==> config.mk <==
export PLATFORM = ihp-sg13g2
export DESIGN_NAME = hack_cpu_ctrl
export DESIGN_NICKNAME = d
export VERILOG_FILES = /design/src/rtl/hack_cpu_ctrl.sv
export SDC_FILE = /design/constraint.sdc
export NUM_CORES = 1
export LEC_CHECK = 0
export BUFFER_PORTS_ARGS = -buffer_cell sg13g2_buf_2
export CORE_MARGIN = 22
export CORE_UTILIZATION = 41
export DETAILED_ROUTE_END_ITERATION = 8
export HOLD_SLACK_MARGIN = 0.02
export PLACE_DENSITY = 0.75
export SETUP_SLACK_MARGIN = 0.1
export SYNTH_ARGS = -nofsm -noshare
export SYNTH_HDL_FRONTEND = slang
export SYNTH_SLANG_ARGS = --single-unit
==> constraint.sdc <==
create_clock -name clk -period 1.5 [get_ports clk]
set_clock_uncertainty 0.15 [all_clocks]
set_input_delay 0.15 -clock clk [delete_from_list [all_inputs] [get_ports clk]]
set_output_delay 0.15 -clock clk [all_outputs]
set_load 0.01 [all_outputs]
==> src/rtl/hack_cpu_ctrl.sv <==
// hack_cpu_ctrl: multi-cycle Hack CPU sequencer owning A/D/PC/IR and driving an external hack_alu
module hack_cpu_ctrl (
  input  logic        clk,
  input  logic        rst_n,
  output logic [14:0] pc,
  output logic        instr_req,
  input  logic        instr_ack,
  input  logic [15:0] instr,
  output logic [14:0] data_addr,
  output logic        data_rd,
  output logic        data_wr,
  output logic [15:0] data_wdata,
  input  logic        data_ack,
  input  logic [15:0] data_rdata,
  output logic [15:0] alu_x,
  output logic [15:0] alu_y,
  output logic        alu_zx,
  output logic        alu_nx,
  output logic        alu_zy,
  output logic        alu_ny,
  output logic        alu_f,
  output logic        alu_no,
  input  logic [15:0] alu_out,
  input  logic        alu_zr,
  input  logic        alu_ng
);
  typedef enum logic [2:0] {BOOT, FETCH, DECODE, MREAD, EXEC, MWRITE} state_t;
  state_t state, state_nx;
  logic [15:0] a, d, res, mreg, ir;
  logic [14:0] waddr;
  logic jump;
  always_comb begin
    state_nx = state;
    case (state)
      BOOT:    state_nx = FETCH;
      FETCH:   state_nx = instr_ack ? DECODE : FETCH;
      DECODE:  state_nx = !ir[15] ? FETCH : ir[12] ? MREAD : EXEC;
      MREAD:   state_nx = data_ack ? EXEC : MREAD;
      EXEC:    state_nx = ir[3] ? MWRITE : FETCH;
      MWRITE:  state_nx = data_ack ? FETCH : MWRITE;
      default: state_nx = BOOT;
    endcase
  end
  assign jump = (ir[2] & alu_ng) | (ir[1] & alu_zr) | (ir[0] & ~alu_zr & ~alu_ng);
  // waddr freezes A at DECODE so EXEC can overwrite A while the store/jump still use the old value
  always_ff @(posedge clk or negedge rst_n) begin
    if (!rst_n) begin
      state <= BOOT;
      a     <= '0;
      d     <= '0;
      res   <= '0;
      mreg  <= '0;
      ir    <= '0;
      pc    <= '0;
      waddr <= '0;
    end else begin
      state <= state_nx;
      if (state == FETCH && instr_ack) ir <= instr;
      if (state == DECODE) begin
        waddr <= a[14:0];
        if (!ir[15]) begin
          a  <= {1'b0, ir[14:0]};
          pc <= pc + 15'd1;
        end
      end
      if (state == MREAD && data_ack) mreg <= data_rdata;
      if (state == EXEC) begin
        res <= alu_out;
        if (ir[5]) a <= alu_out;
        if (ir[4]) d <= alu_out;
        pc <= jump ? waddr : pc + 15'd1;
      end
    end
  end
  assign instr_req  = state == FETCH;
  assign data_rd    = state == MREAD;
  assign data_wr    = state == MWRITE;
  assign data_addr  = data_wr ? waddr : a[14:0];
  assign data_wdata = res;
  assign alu_x      = d;
  assign alu_y      = ir[12] ? mreg : a;
  assign {alu_zx, alu_nx, alu_zy, alu_ny, alu_f, alu_no} = ir[11:6];
endmodule

==> ihp-sg13g2_excerpts/config.mk <==
# From ihp-sg13g2/config.mk (excerpt)
# The design's config.mk overrides what is set with ?=.
export DONT_USE_CELLS += \
sg13g2_lgcp_1 \
sg13g2_sighold \
sg13g2_slgcp_1 \
sg13g2_dfrbp_2
export CORE_MARGIN ?= 17.5
export PLACE_DENSITY ?= 0.65
export MIN_ROUTING_LAYER    ?= Metal2
export MAX_ROUTING_LAYER    ?= Metal5
==> ihp-sg13g2_excerpts/tech.lef <==
# From ihp-sg13g2/lef/sg13g2_tech.lef (excerpt)
LAYER Metal2
  TYPE ROUTING ;
  DIRECTION VERTICAL ;
  PITCH 0.48 ;
  WIDTH 0.20 ;
END Metal2
LAYER Metal3
  TYPE ROUTING ;
  DIRECTION HORIZONTAL ;
  PITCH 0.42 ;
  WIDTH 0.20 ;
END Metal3
LAYER Metal4
  TYPE ROUTING ;
  DIRECTION VERTICAL ;
  PITCH 0.48 ;
  WIDTH 0.20 ;
END Metal4
LAYER Metal5
  TYPE ROUTING ;
  DIRECTION HORIZONTAL ;
  PITCH 0.42 ;
  WIDTH 0.20 ;
END Metal5
# From ihp-sg13g2/lef/sg13g2_stdcell.lef (excerpt)
SITE CoreSite
  CLASS CORE ;
  SIZE 0.48 BY 3.78 ;
END CoreSite
==> ihp-sg13g2_excerpts/setRC.tcl <==
# From ihp-sg13g2/setRC.tcl (excerpt)
# Resistance in kohm and capacitance in pF, per um of wire. Final timing uses extracted values instead.
set_layer_rc -layer Metal2 -resistance 2.53519E-03 -capacitance 1.69121E-04
set_layer_rc -layer Metal3 -resistance 1.54329E-03 -capacitance 1.82832E-04
set_layer_rc -layer Metal4 -resistance 6.31424E-04 -capacitance 1.66454E-04
set_layer_rc -layer Metal5 -resistance 6.84051E-04 -capacitance 8.57431E-05
set_wire_rc -signal -resistance 2.07259E-03 -capacitance 1.73072E-04
set_wire_rc -clock -resistance 2.48603E-03 -capacitance 1.44812E-04
==> ihp-sg13g2_excerpts/cells.lib <==
/* Parts of the Liberty data used for synthesis and timing (excerpt, values as in the source). It
   holds, for a selection of cell families, the type with the most total area after synthesis of run
   1. Some cells of the worst setup path after layout of run 1 are included. Delay tables are given
   for some arcs of that path, cut to the rows and columns near its slews and loads. Where several
   tables fit an arc's edges, the slowest sets its delay; tables that set no delay on this path are
   left out. Further tables are examples, with their first few index points only. Everything else is
   left out. */
/* ihp-sg13g2/lib/sg13g2_stdcell_typ_1p20V_25C.lib */
library (sg13g2_stdcell_typ_1p20V_25C) {
  delay_model : table_lookup;
  capacitive_load_unit (1,pf);
  leakage_power_unit : "1pW";
  time_unit : "1ns";
  voltage_unit : "1V";
  input_threshold_pct_fall : 50;
  input_threshold_pct_rise : 50;
  nom_temperature : 25;
  nom_voltage : 1.2;
  output_threshold_pct_fall : 50;
  output_threshold_pct_rise : 50;
  slew_lower_threshold_pct_fall : 20;
  slew_lower_threshold_pct_rise : 20;
  slew_upper_threshold_pct_fall : 80;
  slew_upper_threshold_pct_rise : 80;
  operating_conditions (sg13g2_stdcell_typ_1p20V_25C) {
    process : 1;
    temperature : 25;
    voltage : 1.2;
  }
  power_lut_template (POWER_7x7ds1) {
    variable_1 : input_transition_time;
    variable_2 : total_output_net_capacitance;
  }
  lu_table_template (TIMING_DELAY_7x7ds1) {
    variable_1 : input_net_transition;
    variable_2 : total_output_net_capacitance;
  }
  power_lut_template (passive_POWER_7x1ds1) {
    variable_1 : input_transition_time;
  }
  cell (sg13g2_a22oi_1) {
    area : 10.8486;
    pin (Y) {
      direction : "output";
      function : "!((A1*A2)+(B1*B2))";
      timing () {
        related_pin : "A2";
        timing_sense : negative_unate;
        timing_type : combinational;
        when : "(A1 * B1)";
        cell_fall (TIMING_DELAY_7x7ds1) {
          index_1 ("0.0186, 0.0966, 0.174");
          index_2 ("0.001, 0.0234, 0.039");
          values ( \
            "0.0483823, 0.143352, 0.207556", \
            "0.0785711, 0.180684, 0.24529", \
            "0.0991092, 0.213344, 0.280313" \
          );
        }
      }
    }
    pin (A1) {
      direction : "input";
      capacitance : 0.00310361;
      rise_capacitance : 0.00308057;
      fall_capacitance : 0.00312665;
    }
    pin (A2) {
      direction : "input";
      capacitance : 0.00309569;
      rise_capacitance : 0.00314706;
      fall_capacitance : 0.00304433;
    }
    pin (B1) {
      direction : "input";
      capacitance : 0.00303787;
      rise_capacitance : 0.00317505;
      fall_capacitance : 0.0029007;
    }
    pin (B2) {
      direction : "input";
      capacitance : 0.00301539;
      rise_capacitance : 0.00307879;
      fall_capacitance : 0.002952;
    }
  }
  cell (sg13g2_buf_2) {
    area : 9.072;
    pin (X) {
      direction : "output";
      function : "A";
      timing () {
        related_pin : "A";
        timing_sense : positive_unate;
        timing_type : combinational;
        cell_fall (TIMING_DELAY_7x7ds1) {
          index_1 ("0.0966, 0.174, 0.3294");
          index_2 ("0.001, 0.0468");
          values ( \
            "0.0973287, 0.160149", \
            "0.121182, 0.185907", \
            "0.154834, 0.224317" \
          );
        }
      }
    }
    pin (A) {
      direction : "input";
      capacitance : 0.00261926;
      rise_capacitance : 0.002663;
      fall_capacitance : 0.00257552;
    }
  }
  cell (sg13g2_dfrbpq_1) {
    area : 48.9888;
    cell_leakage_power : 510.516;
    pin (Q) {
      direction : "output";
      function : "IQ";
    }
    pin (CLK) {
      direction : "input";
      capacitance : 0.00276968;
      rise_capacitance : 0.00296935;
      fall_capacitance : 0.00253673;
      internal_power () {
        rise_power (passive_POWER_7x1ds1) {
          index_1 ("0.0186, 0.0966");
          values ( \
            "0.0110468, 0.0106605" \
          );
        }
      }
    }
    pin (D) {
      direction : "input";
      capacitance : 0.00141962;
      rise_capacitance : 0.00140953;
      fall_capacitance : 0.00142972;
    }
    pin (RESET_B) {
      direction : "input";
      capacitance : 0.00508666;
      rise_capacitance : 0.00509659;
      fall_capacitance : 0.00507838;
    }
    ff (IQ,IQN) {
      clear : "RESET_B'";
      clocked_on : "CLK";
      next_state : "D";
    }
  }
  cell (sg13g2_dfrbpq_2) {
    area : 50.8032;
    pin (Q) {
      direction : "output";
      function : "IQ";
      timing () {
        related_pin : "CLK";
        timing_sense : non_unate;
        timing_type : rising_edge;
        cell_rise (TIMING_DELAY_7x7ds1) {
          index_1 ("0.0186, 0.0966, 0.174");
          index_2 ("0.001, 0.0468");
          values ( \
            "0.167479, 0.239245", \
            "0.205028, 0.276785", \
            "0.230715, 0.302456" \
          );
        }
      }
    }
    pin (CLK) {
      direction : "input";
      capacitance : 0.00277906;
      rise_capacitance : 0.00297907;
      fall_capacitance : 0.00254571;
    }
    pin (D) {
      direction : "input";
      capacitance : 0.00142328;
      rise_capacitance : 0.00141333;
      fall_capacitance : 0.00143324;
    }
    pin (RESET_B) {
      direction : "input";
      capacitance : 0.00513072;
      rise_capacitance : 0.00514108;
      fall_capacitance : 0.00512209;
    }
    ff (IQ,IQN) {
      clear : "RESET_B'";
      clocked_on : "CLK";
      next_state : "D";
    }
  }
  cell (sg13g2_mux2_1) {
    area : 18.144;
    cell_leakage_power : 246.339;
    pin (X) {
      direction : "output";
      function : "(!S*A0)+(S*A1)";
      internal_power () {
        related_pin : "S";
        rise_power (POWER_7x7ds1) {
          index_1 ("0.0186, 0.0966, 0.174");
          index_2 ("0.001, 0.0234");
          values ( \
            "0.00907677, 0.00945737", \
            "0.00898543, 0.00934673", \
            "0.00895423, 0.00924473" \
          );
        }
      }
    }
    pin (A0) {
      direction : "input";
      capacitance : 0.00278055;
      rise_capacitance : 0.00282301;
      fall_capacitance : 0.00273808;
    }
    pin (A1) {
      direction : "input";
      capacitance : 0.00288461;
      rise_capacitance : 0.0029269;
      fall_capacitance : 0.00284232;
    }
    pin (S) {
      direction : "input";
      capacitance : 0.00505031;
      rise_capacitance : 0.00509659;
      fall_capacitance : 0.00500403;
    }
  }
  cell (sg13g2_nor2_1) {
    area : 7.2576;
    cell_leakage_power : 82.9235;
    pin (Y) {
      direction : "output";
      function : "!(A+B)";
    }
    pin (A) {
      direction : "input";
      capacitance : 0.00304068;
      rise_capacitance : 0.00301218;
      fall_capacitance : 0.00306918;
    }
    pin (B) {
      direction : "input";
      capacitance : 0.00291906;
      rise_capacitance : 0.00299277;
      fall_capacitance : 0.00284534;
    }
  }
  cell (sg13g2_nor4_1) {
    area : 10.8864;
    pin (Y) {
      direction : "output";
      function : "!(A+B+C+D)";
      timing () {
        related_pin : "A";
        timing_sense : negative_unate;
        timing_type : combinational;
        cell_rise (TIMING_DELAY_7x7ds1) {
          index_1 ("0.0186, 0.0966");
          index_2 ("0.001, 0.0234, 0.039");
          values ( \
            "0.11587, 0.382602, 0.56597", \
            "0.141161, 0.408673, 0.592505" \
          );
        }
      }
    }
    pin (A) {
      direction : "input";
      capacitance : 0.00298675;
      rise_capacitance : 0.0029524;
      fall_capacitance : 0.00302109;
    }
    pin (B) {
      direction : "input";
      capacitance : 0.003003;
      rise_capacitance : 0.00299387;
      fall_capacitance : 0.00301212;
    }
    pin (C) {
      direction : "input";
      capacitance : 0.00297233;
      rise_capacitance : 0.00298617;
      fall_capacitance : 0.00295848;
    }
    pin (D) {
      direction : "input";
      capacitance : 0.00283259;
      rise_capacitance : 0.00292446;
      fall_capacitance : 0.00274073;
    }
  }
  cell (sg13g2_o21ai_1) {
    area : 9.072;
    cell_leakage_power : 126.64;
    pin (Y) {
      direction : "output";
      function : "!((A1+A2)*B1)";
      timing () {
        related_pin : "A2";
        timing_sense : negative_unate;
        timing_type : combinational;
        cell_fall (TIMING_DELAY_7x7ds1) {
          index_1 ("0.0966, 0.174, 0.3294");
          index_2 ("0.001, 0.0234");
          values ( \
            "0.0625656, 0.168741", \
            "0.0752713, 0.197652", \
            "0.0903018, 0.244209" \
          );
        }
      }
    }
    pin (A1) {
      direction : "input";
      capacitance : 0.00337155;
      rise_capacitance : 0.00346418;
      fall_capacitance : 0.00327892;
    }
    pin (A2) {
      direction : "input";
      capacitance : 0.0033406;
      rise_capacitance : 0.00352754;
      fall_capacitance : 0.00315366;
    }
    pin (B1) {
      direction : "input";
      capacitance : 0.00320963;
      rise_capacitance : 0.00329962;
      fall_capacitance : 0.00311964;
    }
  }
  cell (sg13g2_xnor2_1) {
    area : 14.5152;
    pin (Y) {
      direction : "output";
      function : "!(A^B)";
      timing () {
        related_pin : "B";
        timing_sense : positive_unate;
        timing_type : combinational;
        when : "A";
        cell_rise (TIMING_DELAY_7x7ds1) {
          index_1 ("0.0966, 0.174");
          index_2 ("0.001, 0.0234, 0.039");
          values ( \
            "0.100331, 0.168662, 0.211868", \
            "0.121679, 0.190904, 0.234317" \
          );
        }
      }
    }
    pin (A) {
      direction : "input";
      capacitance : 0.00562179;
      rise_capacitance : 0.00565498;
      fall_capacitance : 0.0055886;
    }
    pin (B) {
      direction : "input";
      capacitance : 0.00508831;
      rise_capacitance : 0.00510961;
      fall_capacitance : 0.00506701;
    }
  }
}
Yosys cells after proc, flatten, opt, wreduce, memory -nomap -nowiden. Cells that the tools add are included.

Equal/unequal tests: 6. Add/sub/neg operators: 1. Muxes and demuxes: 17. Bitwise logic cells: 8. Reductions and logical operators: 6.

Operator list (number): 2-to-1 mux 16 bit (5); 2-to-1 mux 15 bit (5); one-hot mux 3 bit (6 select lines) (1); adder 15 x 1 -> 15 bit, second input constant (1); 2-to-1 mux 3 bit (5); == test 3 x 2 -> 1 bit, second input constant (2); == test 3 bit, second input constant (2); AND 1 bit (4); AND reduction 2 bit (2); == test 3 x 1 -> 1 bit, second input constant (1); zero test 3 bit (1); logical AND 1 bit (2); 2-to-1 mux 2 bit (1); != test 2 x 1 -> 1 bit, second input constant (1); inverter 1 bit (2); bitwise OR 1 bit (2); nonzero test 2 bit (1).

Logic and storage cells: 46. Bits in registers: 113. Input port bits: 54.

Depth between registers and ports, before layout. Gate-level depths: netlist of run 1.

Depth in word-level cells: 6. Mapped depth: 9. Mapped depth without buffers: 5.

Worst setup path before layout of run 1. No wires, ideal clock.

Path kind: register -> register. From: register state[0]. To: register ir[12]. Clock period less this slack: 1.219 ns. Path slack: 0.281 ns. Buffers on the path: 3. Arrival: 0.946 ns. Stages on the path, launching flop included: 8. Library setup time: 0.123 ns. Data required time: 1.227 ns. Path through: dfrbpq_1 > buf_8 > inv_2 > nor3_1 > and2_1 > buf_4 > buf_8 > mux2_1.

Word-level cells in the longest chain between the ends: 2.

Ends and longest elaborated chain: start: declaration (line 28) `state_t state, state_nx;`; start signal: assignment (line 57) `state <= state_nx;`; == test 3 x 1 -> 1 bit; named net instr_req (line 6) `output logic instr_req,`; logical AND 1 bit (line 58) `if (state == FETCH && instr_ack) ir <= instr;`; end signal: assignment (line 58); end: declaration (line 29) `logic [15:0] a, d, res, mreg, ir;`.

The timed path passes the listed nets, and every way through them passes these cells. A chain may end at the register's enable or synchronous reset.

Worst setup path after layout of run 1.
From: register state[2]. To: register pc[14].

Word-level cells in the longest chain between the ends: 3. Elaborated cells between the ends (all ways): 6. Classes of those cells: 3 x eq/ne; 1 x mux; 2 x reduce/logical.

Ends and longest elaborated chain: == test 3 bit / == test 3 x 2 -> 1 bit (equally long branches) (line 67, 59); != test 2 x 1 -> 1 bit (no line) / nonzero test 2 bit (equally long branches); AND reduction 2 bit (no line); end signal: assignment (line 63) `pc <= pc + 15'd1;`; end signal: assignment (line 71) `pc <= jump ? waddr : pc + 15'd1;`; end: declaration (line 5) `output logic [14:0] pc,`.

Several ways; a longest one is shown, not always the timed one.

Use of the excerpt's cells after synthesis of run 1.
Cells by type: dfrbpq_1 (number 113, total area 5535.7 µm²); mux2_1 (number 121, total area 2195.4 µm²); o21ai_1 (number 28, total area 254.0 µm²); nor2_1 (number 27, total area 196.0 µm²); a22oi_1 (number 10, total area 108.5 µm²); xnor2_1 (number 5, total area 72.6 µm²); buf_2 (number 7, total area 63.5 µm²); nor4_1 (number 2, total area 21.8 µm²); types not in the excerpt (24) (number 114, total area 1170.3 µm²); all cells (number 427, total area 9617.8 µm²).

Slew, load and delay along the final worst setup path of run 1. Loads are pin plus wire capacitance. Wire resistance can move a delay away from a plain table lookup.

Path kind: register -> register. Clock arrival at the launching flip-flop: 0.3557 ns.

Arcs: dfrbpq_2 (timing arc CLK -> Q, transitions rise -> rise, wire delay to the input 0.0000 ns, input slew 0.0232 ns, fanout 2, load capacitance 0.0092 pF, cell delay 0.1824 ns, arrival at the output 0.5382 ns); nor2b_2 (timing arc B_N -> Y, transitions rise -> rise, wire delay to the input 0.0001 ns, input slew 0.0333 ns, fanout 2, load capacitance 0.0136 pF, cell delay 0.1229 ns, arrival at the output 0.6612 ns); buf_1 (timing arc A -> X, transitions rise -> rise, wire delay to the input 0.0001 ns, input slew 0.0794 ns, fanout 1, load capacitance 0.0047 pF, cell delay 0.0866 ns, arrival at the output 0.7480 ns); buf_1 (timing arc A -> X, transitions rise -> rise, wire delay to the input 0.0000 ns, input slew 0.0309 ns, fanout 4, load capacitance 0.0163 pF, cell delay 0.0998 ns, arrival at the output 0.8478 ns); a22oi_1 (timing arc A2 -> Y, transitions rise -> fall, wire delay to the input 0.0000 ns, input slew 0.0742 ns, fanout 3, load capacitance 0.0204 pF, cell delay 0.1564 ns, arrival at the output 1.0044 ns); buf_2 (timing arc A -> X, transitions fall -> fall, wire delay to the input 0.0005 ns, input slew 0.1564 ns, fanout 4, load capacitance 0.0191 pF, cell delay 0.1409 ns, arrival at the output 1.1458 ns); nor4_1 (timing arc A -> Y, transitions fall -> rise, wire delay to the input 0.0005 ns, input slew 0.0449 ns, fanout 1, load capacitance 0.0058 pF, cell delay 0.1822 ns, arrival at the output 1.3285 ns); xnor2_1 (timing arc B -> Y, transitions rise -> rise, wire delay to the input 0.0000 ns, input slew 0.1693 ns, fanout 1, load capacitance 0.0062 pF, cell delay 0.1365 ns, arrival at the output 1.4650 ns); o21ai_1 (timing arc A2 -> Y, transitions rise -> fall, wire delay to the input 0.0001 ns, input slew 0.1011 ns, fanout 1, load capacitance 0.0034 pF, cell delay 0.0746 ns, arrival at the output 1.5397 ns).

Arrival: 1.5397 ns. Data required time: 1.5920 ns. Path slack: 0.0523 ns.

==> results of run 1 <==
-- flip-flops by register name, indices dropped and copies added (netlist names) --
signal	count
ir	16
waddr	15
alu_x	16
pc	15
state	3
mreg	16
a	16
data_wdata	16
-- cell usage in the layout (no fill, tap or decap), types with 20 or more instances in the layout --
master,synthesis,final
nor2_1,27,27
buf_2,7,154
dlygate4sd3_1,0,51
buf_1,3,50
buf_8,6,37
dfrbpq_1,113,111
o21ai_1,28,28
nand2_1,22,20
inv_1,17,32
mux2_1,121,121
-- worst reg2reg max path, stage delays in order, from the launching register on --
cell	delay, ns
dfrbpq_2	0.18
nor2b_2	0.12
buf_1	0.09
buf_1	0.10
a22oi_1	0.16
buf_2	0.14
nor4_1	0.18
xnor2_1	0.14
o21ai_1	0.07
-- layout make-up --
cell class / instances / area, µm² / share of cell area
multi-input cells: 270 / 3600 / 0.265
inverters: 18 / 99.8 / 0.00736
clock inverters: 15 / 81.6 / 0.00602
clock buffers: 49 / 1500 / 0.111
flip-flops and latches: 113 / 5540 / 0.409
repair buffers: 262 / 2730 / 0.201
-- power by group through the flow --
stage | Sequential [W] | Combinational, W | Clock [W]
6_report | 0.00692 | 0.00408 | 0.00443
5_1_grt | 0.00707 | 0.00442 | 0.00462
3_5_place_dp | 0.00693 | 0.00382 | 0
4_1_cts | 0.00692 | 0.00398 | 0.00446
2_1_floorplan | 0.00680 | 0.00228 | 0
3_3_place_gp | 0.00689 | 0.00375 | 0
-- path summary, 6_finish.rpt --
check,start,to,slack [ns],depth (start not counted)
min in group asynchronous,rst_n,waddr[12],0.25,2
worst max register to register,state[2],pc[14],0.05,8
worst min-delay path,alu_x[15],alu_x[15],0.14,2
worst max-delay path,state[2],pc[14],0.05,8
max in group asynchronous,rst_n,mreg[7],0.41,4
worst min register to register,alu_x[15],alu_x[15],0.14,2
-- cells by family after synthesis --
logic type,after synthesis,share of synthesized area
mux,121,0.228
flops,113,0.576
simple gates,96,0.0864
compound gates,47,0.0484
buf+inv,44,0.0523
xor+xnor,6,0.00906
-- per-stage QoR --
stage,hold WS [ns],util,instances
after floorplan,0.0970,-,427
after global placement,0.127,0.470,587
after detailed placement,0.133,0.470,588
after CTS,0.125,0.577,705
after global routing,0.152,0.587,727
final,0.136,0.587,727
-- timing repair --
item	in CTS	in global routing
setup buffers	2	22
setup endpoints to repair	36	72
gates resized for setup	9	14
pin swaps	0	6
hold buffers	51	0
endpoints found under the hold margin	88	0
-- per-layer routing --
metal   GRT usage  wire length (µm)
Metal4    0.00218               467
Metal3      0.126             10200
Metal2      0.186             11900
Metal5          0                 6
==> metrics.csv, run 1 <==
stage,metric,value,unit
power_and_ir_drop,Sequential Power Share,0.448,
sta,fin. max-slew vios,0,
critical_path,Worst Setup End Kind,flop,
grt,vias in the first global route,4582,
critical_path,critical path class,reg2reg,
yosys,post-synthesis sequential area ratio,0.576,
power_and_ir_drop,Logic pwr share,0.264,
grt,total gr overflow,0,
sta,endpoints failing hold,0,
critical_path,Setup crit start kind,flop,
critical_path,CP Buf/Inv Count,3,
cts,Longest Clk Path Bufs,3,
cts,clock transition at the registers of the reported paths,0.02,ns
power_and_ir_drop,clock power share,0.287,
cts,CTS tree,built,
detailed_routing,DRT Wirelength,22600,µm
yosys,post-synth top area cell,dfrbpq_1,
sta,final setup vio count,0,
power_and_ir_drop,pwr/cell area,1140,nW/µm²
final_layout,# diodes,0,
cts,CTS Root Cell,buf_8,
sta,setup TNS,0,ns
detailed_routing,Vias/cell,5.81,
final_layout,final instance area,13600,µm²
worst_hold_path,Min-Delay Path Class,reg2reg,
yosys,average size of a mapped cell,22.5,µm²
place,port bufs,140,
detailed_routing,Antenna Nets Post-Route,0,
yosys,"Primary FF master, synth",dfrbpq_1,
detailed_routing,Initial DRC Count,160,
floorplanning,Die Width,197,µm
final_layout,layout cell share with drive strength beyond 1,0.307,
place,DPL Wire Length,16600,µm
power_and_ir_drop,NetSw,0.00380,W
critical_path,"Critical Path, Cell by Cell",nor2b_2 > buf_1 > buf_1 > a22oi_1 > buf_2 > nor4_1 > xnor2_1 > o21ai_1,
yosys,"Distinct cells, synth",32,
sta,Slew @ Worst Pin,0.254,ns
final_layout,Syn-to-layout area delta,40.9,%
sta,pins over their fanout limit,1,
yosys,most numerous cell in the Yosys netlist,mux2_1,
critical_path,"Largest delay share family, worst path",buffers and inverters,
critical_path,Critical Path RT,1.59,ns
critical_path,Worst Path Arrival,1.54,ns
detailed_routing,DRC Markers,0,
grt,pin count of the biggest net entering global routing,17,
yosys,Yosys reg bits,113,
critical_path,"Max FO, Critical Path",4,
sta,RSZ-0062 raised after global routing,true,
power_and_ir_drop,switch share,0.246,
sta,fmax,0.691,GHz
floorplanning,starting density of the core,0.417,
yosys,Yosys top cell area share,0.576,
yosys,Synth Instances,427,
floorplanning,Well-Tap Cells,0,
power_and_ir_drop,Power Total,0.0154,W
run_status,failing checks,max-fanout violations,
detailed_routing,vias,4224,
critical_path,Critical Path Max Stage Delay,0.18,ns
floorplanning,Die ar.,38900,µm²
detailed_routing,first-pass iteration count of the detailed router,4,
power_and_ir_drop,internal power,0.0116,W
place,RD Place Congestion,0.550,
grt,global-route wire length before repair,33500,µm
final_layout,fillcell total,1114,
cts,CTS buffer count,49,
cts,H-Tree Depth,5,
yosys,syn_nets,481,
sta,final worst-path cycle share,0.965,
power_and_ir_drop,Max VDD drop,10.1,mV
grt,GRT Total Usage,0.0767,
floorplanning,row cnt,40,
place,area post-placement,10800,µm²
run_status,status,finished with violations,
yosys,Post-Syn Area,9620,µm²
detailed_routing,WL/cell,31.0,µm
job,max-cap violation count,0,
cts,clock latency on the worst-skew pair,0.36,ns
critical_path,crit path max-delay cell type,dfrbpq_2,
yosys,Synth Warn #,1,
grt,initial antenna violation count,0,
floorplanning,io pins,141,
floorplanning,die height,197,µm
final_layout,nets,768,
sta,post-route minimum period,1.45,ns
sta,Slew headroom,0.899,
floorplanning,Core ar.,23100,µm²
power_and_ir_drop,Leakage Power,728,nW
sta,setup ws final,0.0523,ns
place,worst slack at placement,0.0587,ns
cts,TritonCTS sink count,113,
yosys,synth cell count leaders,"121 x mux2_1, 113 x dfrbpq_1, 28 x o21ai_1",
critical_path,most numerous cell on the critical path,buf_1,
yosys,Area contributors post-synth,"dfrbpq_1 58%, mux2_1 23%, o21ai_1 2.6%",
Power figures use the tool's default switching activity.
==> run 2, diff against run 1 <==
CORE_ASPECT_RATIO = 1.4   (was unset)
PLACE_DENSITY = unset   (was 0.75)
==> run 2 against run 1 <==
  * The flow still finishes with violations (max-fanout violations)
  * Largest cell class unchanged
  * Hold slack lost 0.11 ns
  * Global-route usage grew 0.11 points
  * Critical path depth shrank 2
  * Total power shrank 0.14%
  * Combinational power is essentially flat
  * Fmax grew 0.92%
  * Cell count shrank 0.55%
  * Core utilization grew 0.60 points
  * Sequential cell count is the same
==> metrics.csv, run 2 (synthesis gave the netlist of run 1 again) <==
stage,metric,value,unit
floorplanning,Well-Tap Cells,0,
cts,H-Tree Depth,5,
cts,clock latency on the worst-skew pair,0.37,ns
cts,clock transition at the registers of the reported paths,0.02,ns
grt,GRT Total Usage,0.0778,
detailed_routing,DRC Markers,0,
grt,total gr overflow,0,
detailed_routing,Vias/cell,5.82,
sta,final setup vio count,0,
critical_path,Critical Path Max Stage Delay,0.18,ns
floorplanning,io pins,141,
critical_path,most numerous cell on the critical path,buf_8,
detailed_routing,Initial DRC Count,200,
grt,initial antenna violation count,0,
place,Placed Instances,589,
sta,Slew headroom,0.878,
final_layout,layout cell share with drive strength beyond 1,0.322,
floorplanning,die height,225,µm
final_layout,fillcell total,1120,
critical_path,"Max FO, Critical Path",6,
run_status,failing checks,max-fanout violations,
job,max-cap violation count,0,
detailed_routing,DRT Wirelength,22300,µm
floorplanning,Core ar.,22900,µm²
final_layout,"most common cell after layout, fill and taps aside",buf_2,
critical_path,Setup crit start kind,flop,
detailed_routing,Metal4 routed WL,454,µm
sta,RSZ-0062 raised after global routing,true,
cts,CTS Root Cell,buf_8,
detailed_routing,first-pass iteration count of the detailed router,4,
sta,endpoints failing hold,0,
power_and_ir_drop,Max VDD drop,21.7,mV
run_status,status,finished with violations,
final_layout,final core utilization,0.593,
floorplanning,row cnt,47,
detailed_routing,WL/cell,30.8,µm
final_layout,Syn-to-layout area delta,41.5,%
sta,Slew @ Worst Pin,0.305,ns
final_layout,Register Area,5540,µm²
detailed_routing,wire length on Metal2,13000,µm
final_layout,fin cells,723,
place,port bufs,140,
power_and_ir_drop,pwr/cell area,1130,nW/µm²
cts,TritonCTS sink count,113,
cts,Longest Clk Path Bufs,3,
place,DPL Wire Length,16800,µm
critical_path,critical path class,reg2out,
critical_path,Worst Setup End Kind,output port,
worst_hold_path,Min-Delay Path Class,in2async,
final_layout,nets,764,
floorplanning,Die ar.,39100,µm²
sta,fin. max-slew vios,0,
grt,pin count of the biggest net entering global routing,17,
detailed_routing,Metal3 routed WL,8820,µm
detailed_routing,vias,4210,
critical_path,"Critical Path, Cell by Cell",nor2b_2 > nand2_2 > buf_8 > buf_8 > mux2_1 > buf_2,
critical_path,r2r worst-path depth,8,
sta,post-route minimum period,1.43,ns
sta,fmax,0.697,GHz
floorplanning,starting density of the core,0.419,
final_layout,# diodes,0,
final_layout,most frequent cells in the layout,"154 x buf_2, 121 x mux2_1, 109 x dfrbpq_1",
sta,pins over their fanout limit,1,
floorplanning,Die Width,173,µm
power_and_ir_drop,Leakage Power,716,nW
final_layout,multi-input logic area,3620,µm²
place,RD Place Congestion,0.545,
cts,CTS tree,built,
critical_path,Critical Path RT,1.20,ns
critical_path,Worst Path Arrival,1.13,ns
grt,global-route wire length before repair,33500,µm
critical_path,crit path max-delay cell type,dfrbpq_2,
sta,final worst-path cycle share,0.956,
grt,vias in the first global route,4461,
cts,CTS buffer count,49,
detailed_routing,Antenna Nets Post-Route,0,
run 2: cell types whose count changed in the layout (fill, tap and decap cells not counted), moves of 2 or more:
cell      before  now
buf_1         50   42
buf_4          3    5
buf_8         37   40
dfrbpq_1     111  109
dfrbpq_2       2    4
nor3_1        11    9
nor3_2         1    3
run 2: critical path: cells and delay by family (launching register included):
kind,cells,cell delay [ns]
flip-flops,1,0.18
multiplexers,1,0.15
buffers and inverters,3,0.27
AND/OR/NAND/NOR,2,0.17
run 2: area by class of cell:
class                      instances  share of cell area
clock buffer                      49               0.111
clock inverter                    15             0.00600
inverter                          18             0.00733
multi-input combinational        270               0.266
sequential                       113               0.407
timing repair buffer             258               0.203
run 2: metal layers:
metal / vias to the layer above / track usage / share of wire
Metal1: 2184 / - / -
Metal2: 1947 / 0.214 / 0.58
Metal3: 79 / 0.109 / 0.40
Metal4: 0 / 0.00127 / 0.020
Metal5: - / 0 / 0
run 2: path summary, 6_finish.rpt:
kind,to,slack [ns],startpoint
max,data_addr[3],0.07,state[2]
min,pc[10],0.03,rst_n
min reg2reg,pc[8],0.15,waddr[8]
max in group asynchronous,mreg[15],0.84,rst_n
max reg2reg,pc[9],0.07,state[2]
min in group clk,pc[10],0.15,alu_ng
run 2: repair_timing:
action,in CTS,in global routing
pin swaps,0,10
hold endpoints to repair,83,0
setup buffers,4,16
gates resized for setup,13,25
hold buffers,50,0
setup endpoints to repair,37,69
run 2: per-stage QoR:
stage	cell area [µm²]	setup TNS (ns)	hold WS [ns]	total power, W	worst slack (ns)
final	13600	0	0.0268	0.0154	0.0654
after global routing	13600	-0.0151	0.0294	0.0161	-0.0120
after CTS	13400	-0.00277	0.0290	0.0154	-0.00277
after detailed placement	10900	0	0.139	0.0108	0.0982
after global placement	10900	0	0.126	0.0107	0.157
after floorplan	9620	0	0.0970	0.00909	0.281
run 2: report_power, final:
part,internal [W],switching (W),total (W)
sequential,0.00615,0.000751,0.00690
clock,0.00318,0.00123,0.00441
combinational,0.00233,0.00177,0.00410
total,0.0117,0.00375,0.0154
==> run 3, diff against run 2 <==
CORE_UTILIZATION = 49   (was 41)
PLACE_DENSITY = 0.78   (was unset)
clock period = 1.23 ns   (was 1.5 ns; I/O delays follow)
==> run 3 against run 2 <==
  * The flow finishes with violations (max-fanout violations, negative setup slack)
  * Via count rose by 11%
  * Combinational power is 41% higher
  * Die area fell by 13%
  * Total power grew 27%
  * Final area up 5.2%
  * Sequential cell count unchanged
  * Routed wire length rose by 13%
  * Global-route usage grew 2.2 points
  * Sequential share of layout area is 1.9 points lower
  * Critical path type unchanged
==> metrics.csv, run 3 (synthesis gave the netlist of run 1 again) <==
stage,metric,value,unit
run_status,status,finished with violations,
run_status,failing checks,"max-fanout violations, negative setup slack",
sta,RSZ-0062 raised after global routing,true,
cts,H-Tree Depth,5,
sta,Slew headroom,0.896,
critical_path,"Critical Path, Cell by Cell",nor2b_2 > nand2_2 > buf_8 > buf_16 > mux2_1 > buf_2,
final_layout,most frequent cells in the layout,"158 x buf_2, 121 x mux2_1, 103 x dfrbpq_1",
grt,GRT Total Usage,0.0993,
grt,vias in the first global route,4769,
critical_path,CP Buf/Inv Count,3,
sta,Slew @ Worst Pin,0.261,ns
cts,TritonCTS sink count,113,
place,worst slack at placement,-0.0574,ns
cts,Longest Clk Path Bufs,3,
sta,final setup vio count,93,
final_layout,Syn-to-layout area delta,48.9,%
place,RD Place Congestion,0.553,
sta,pins over their fanout limit,1,
critical_path,critical path class,reg2out,
power_and_ir_drop,Leakage Power,474,nW
cts,clock latency on the worst-skew pair,0.36,ns
critical_path,Critical Path Max Stage Delay,0.18,ns
cts,clock transition at the registers of the reported paths,0.02,ns
critical_path,Worst Setup End Kind,output port,
floorplanning,starting density of the core,0.501,
detailed_routing,Vias/cell,6.20,
sta,endpoints failing hold,0,
sta,setup TNS,-7.32,ns
sta,final worst-path cycle share,1.19,
floorplanning,Die Width,162,µm
final_layout,final instance area,14300,µm²
critical_path,Worst Path Arrival,1.19,ns
power_and_ir_drop,Power Total,0.0196,W
floorplanning,die height,210,µm
final_layout,"most common cell after layout, fill and taps aside",buf_2,
critical_path,Critical Path RT,0.96,ns
detailed_routing,Antenna Nets Post-Route,0,
power_and_ir_drop,pwr/cell area,1370,nW/µm²
grt,total gr overflow,0,
cts,CTS Root Cell,buf_8,
floorplanning,Well-Tap Cells,0,
floorplanning,Die ar.,34100,µm²
grt,initial antenna violation count,0,
detailed_routing,DRT Wirelength,25200,µm
cts,CTS buffer count,49,
place,port bufs,140,
floorplanning,Core ar.,19200,µm²
place,area post-placement,11300,µm²
cts,CTS tree,built,
sta,post-route minimum period,1.46,ns
detailed_routing,DRC Markers,0,
critical_path,crit path max-delay cell type,dfrbpq_2,
sta,fmax,0.683,GHz
detailed_routing,Initial DRC Count,304,
critical_path,"Max FO, Critical Path",8,
grt,pin count of the biggest net entering global routing,17,
critical_path,Setup crit start kind,flop,
sta,fin. max-slew vios,0,
detailed_routing,first-pass iteration count of the detailed router,5,
floorplanning,io pins,141,
floorplanning,row cnt,43,
place,DPL Wire Length,16600,µm
detailed_routing,vias,4660,
job,max-cap violation count,0,
critical_path,flop-to-flop setup slack,-0.14,ns
detailed_routing,WL/cell,33.5,µm
power_and_ir_drop,Max VDD drop,13.8,mV
critical_path,"Largest delay share family, worst path",buffers and inverters,
final_layout,# diodes,0,
sta,setup ws final,-0.234,ns
grt,global-route wire length before repair,37100,µm
final_layout,layout cell share with drive strength beyond 1,0.375,
worst_hold_path,Min-Delay Path Class,reg2reg,
final_layout,nets,793,
sta,hold slack,0.143,ns
==> run 3: cell types whose count changed in the layout (fill, tap and decap cells not counted), sizes merged <==
cell,delta
buf,+28
dlygate4sd3,+1
==> run 3: what timing repair did <==
item / CTS / global route
hold buffers: 51 / 0
hold endpoints to repair: 89 / 0
setup buffers: 19 / 7
endpoints found under the setup margin: 120 / 147
gates resized for setup: 56 / 16
pin swaps: 8 / 6
==> run 3: layout make-up <==
class / count / area (µm²)
timing repair buffer: 287 / 3400
clock inverter: 15 / 81.6
fill: 691 / 4870
sequential: 113 / 5550
multi-input combinational: 270 / 3680
inverter: 18 / 99.8
clock buffer: 49 / 1500
==> run 3: final timing paths <==
path,start,cells past startpoint,to
worst max-delay path,state[2],6,data_addr[5]
worst min-delay path,waddr[14],2,pc[14]
worst max register to register,state[2],9,pc[10]
worst min register to register,waddr[14],2,pc[14]
max in group asynchronous,rst_n,4,mreg[1]
min in group asynchronous,rst_n,2,waddr[12]
==> run 3: per-stage QoR <==
stage / util / std cells
detailed placement: 0.586 / 611
finish: 0.746 / 752
CTS: 0.738 / 745
floorplan: - / 427
global placement: 0.586 / 611
global route: 0.746 / 752
==> run 3: worst min-delay path: cells and delay by family, from the launching register on <==
kind	cells	cell delay (ns)
AO/OA/AOI/OAI	1	0.03
flip-flops	1	0.19
AND/OR/NAND/NOR	1	0.03
==> run 3: per-layer routing <==
| metal | vias up | track usage | wire (µm) |
|---|---|---|---|
| Metal3 | 207 | 0.128 | 8890 |
| Metal2 | 2209 | 0.284 | 14900 |
| Metal5 | - | 0 | 70 |
| Metal1 | 2236 | - | - |
| Metal4 | 8 | 0.00262 | 1310 |
==> run 3: power breakdown <==
part           switching [W]  internal (W)
Clock                0.00152       0.00388
Combinational        0.00252       0.00327
Sequential          0.000931       0.00752
Total                0.00497        0.0147
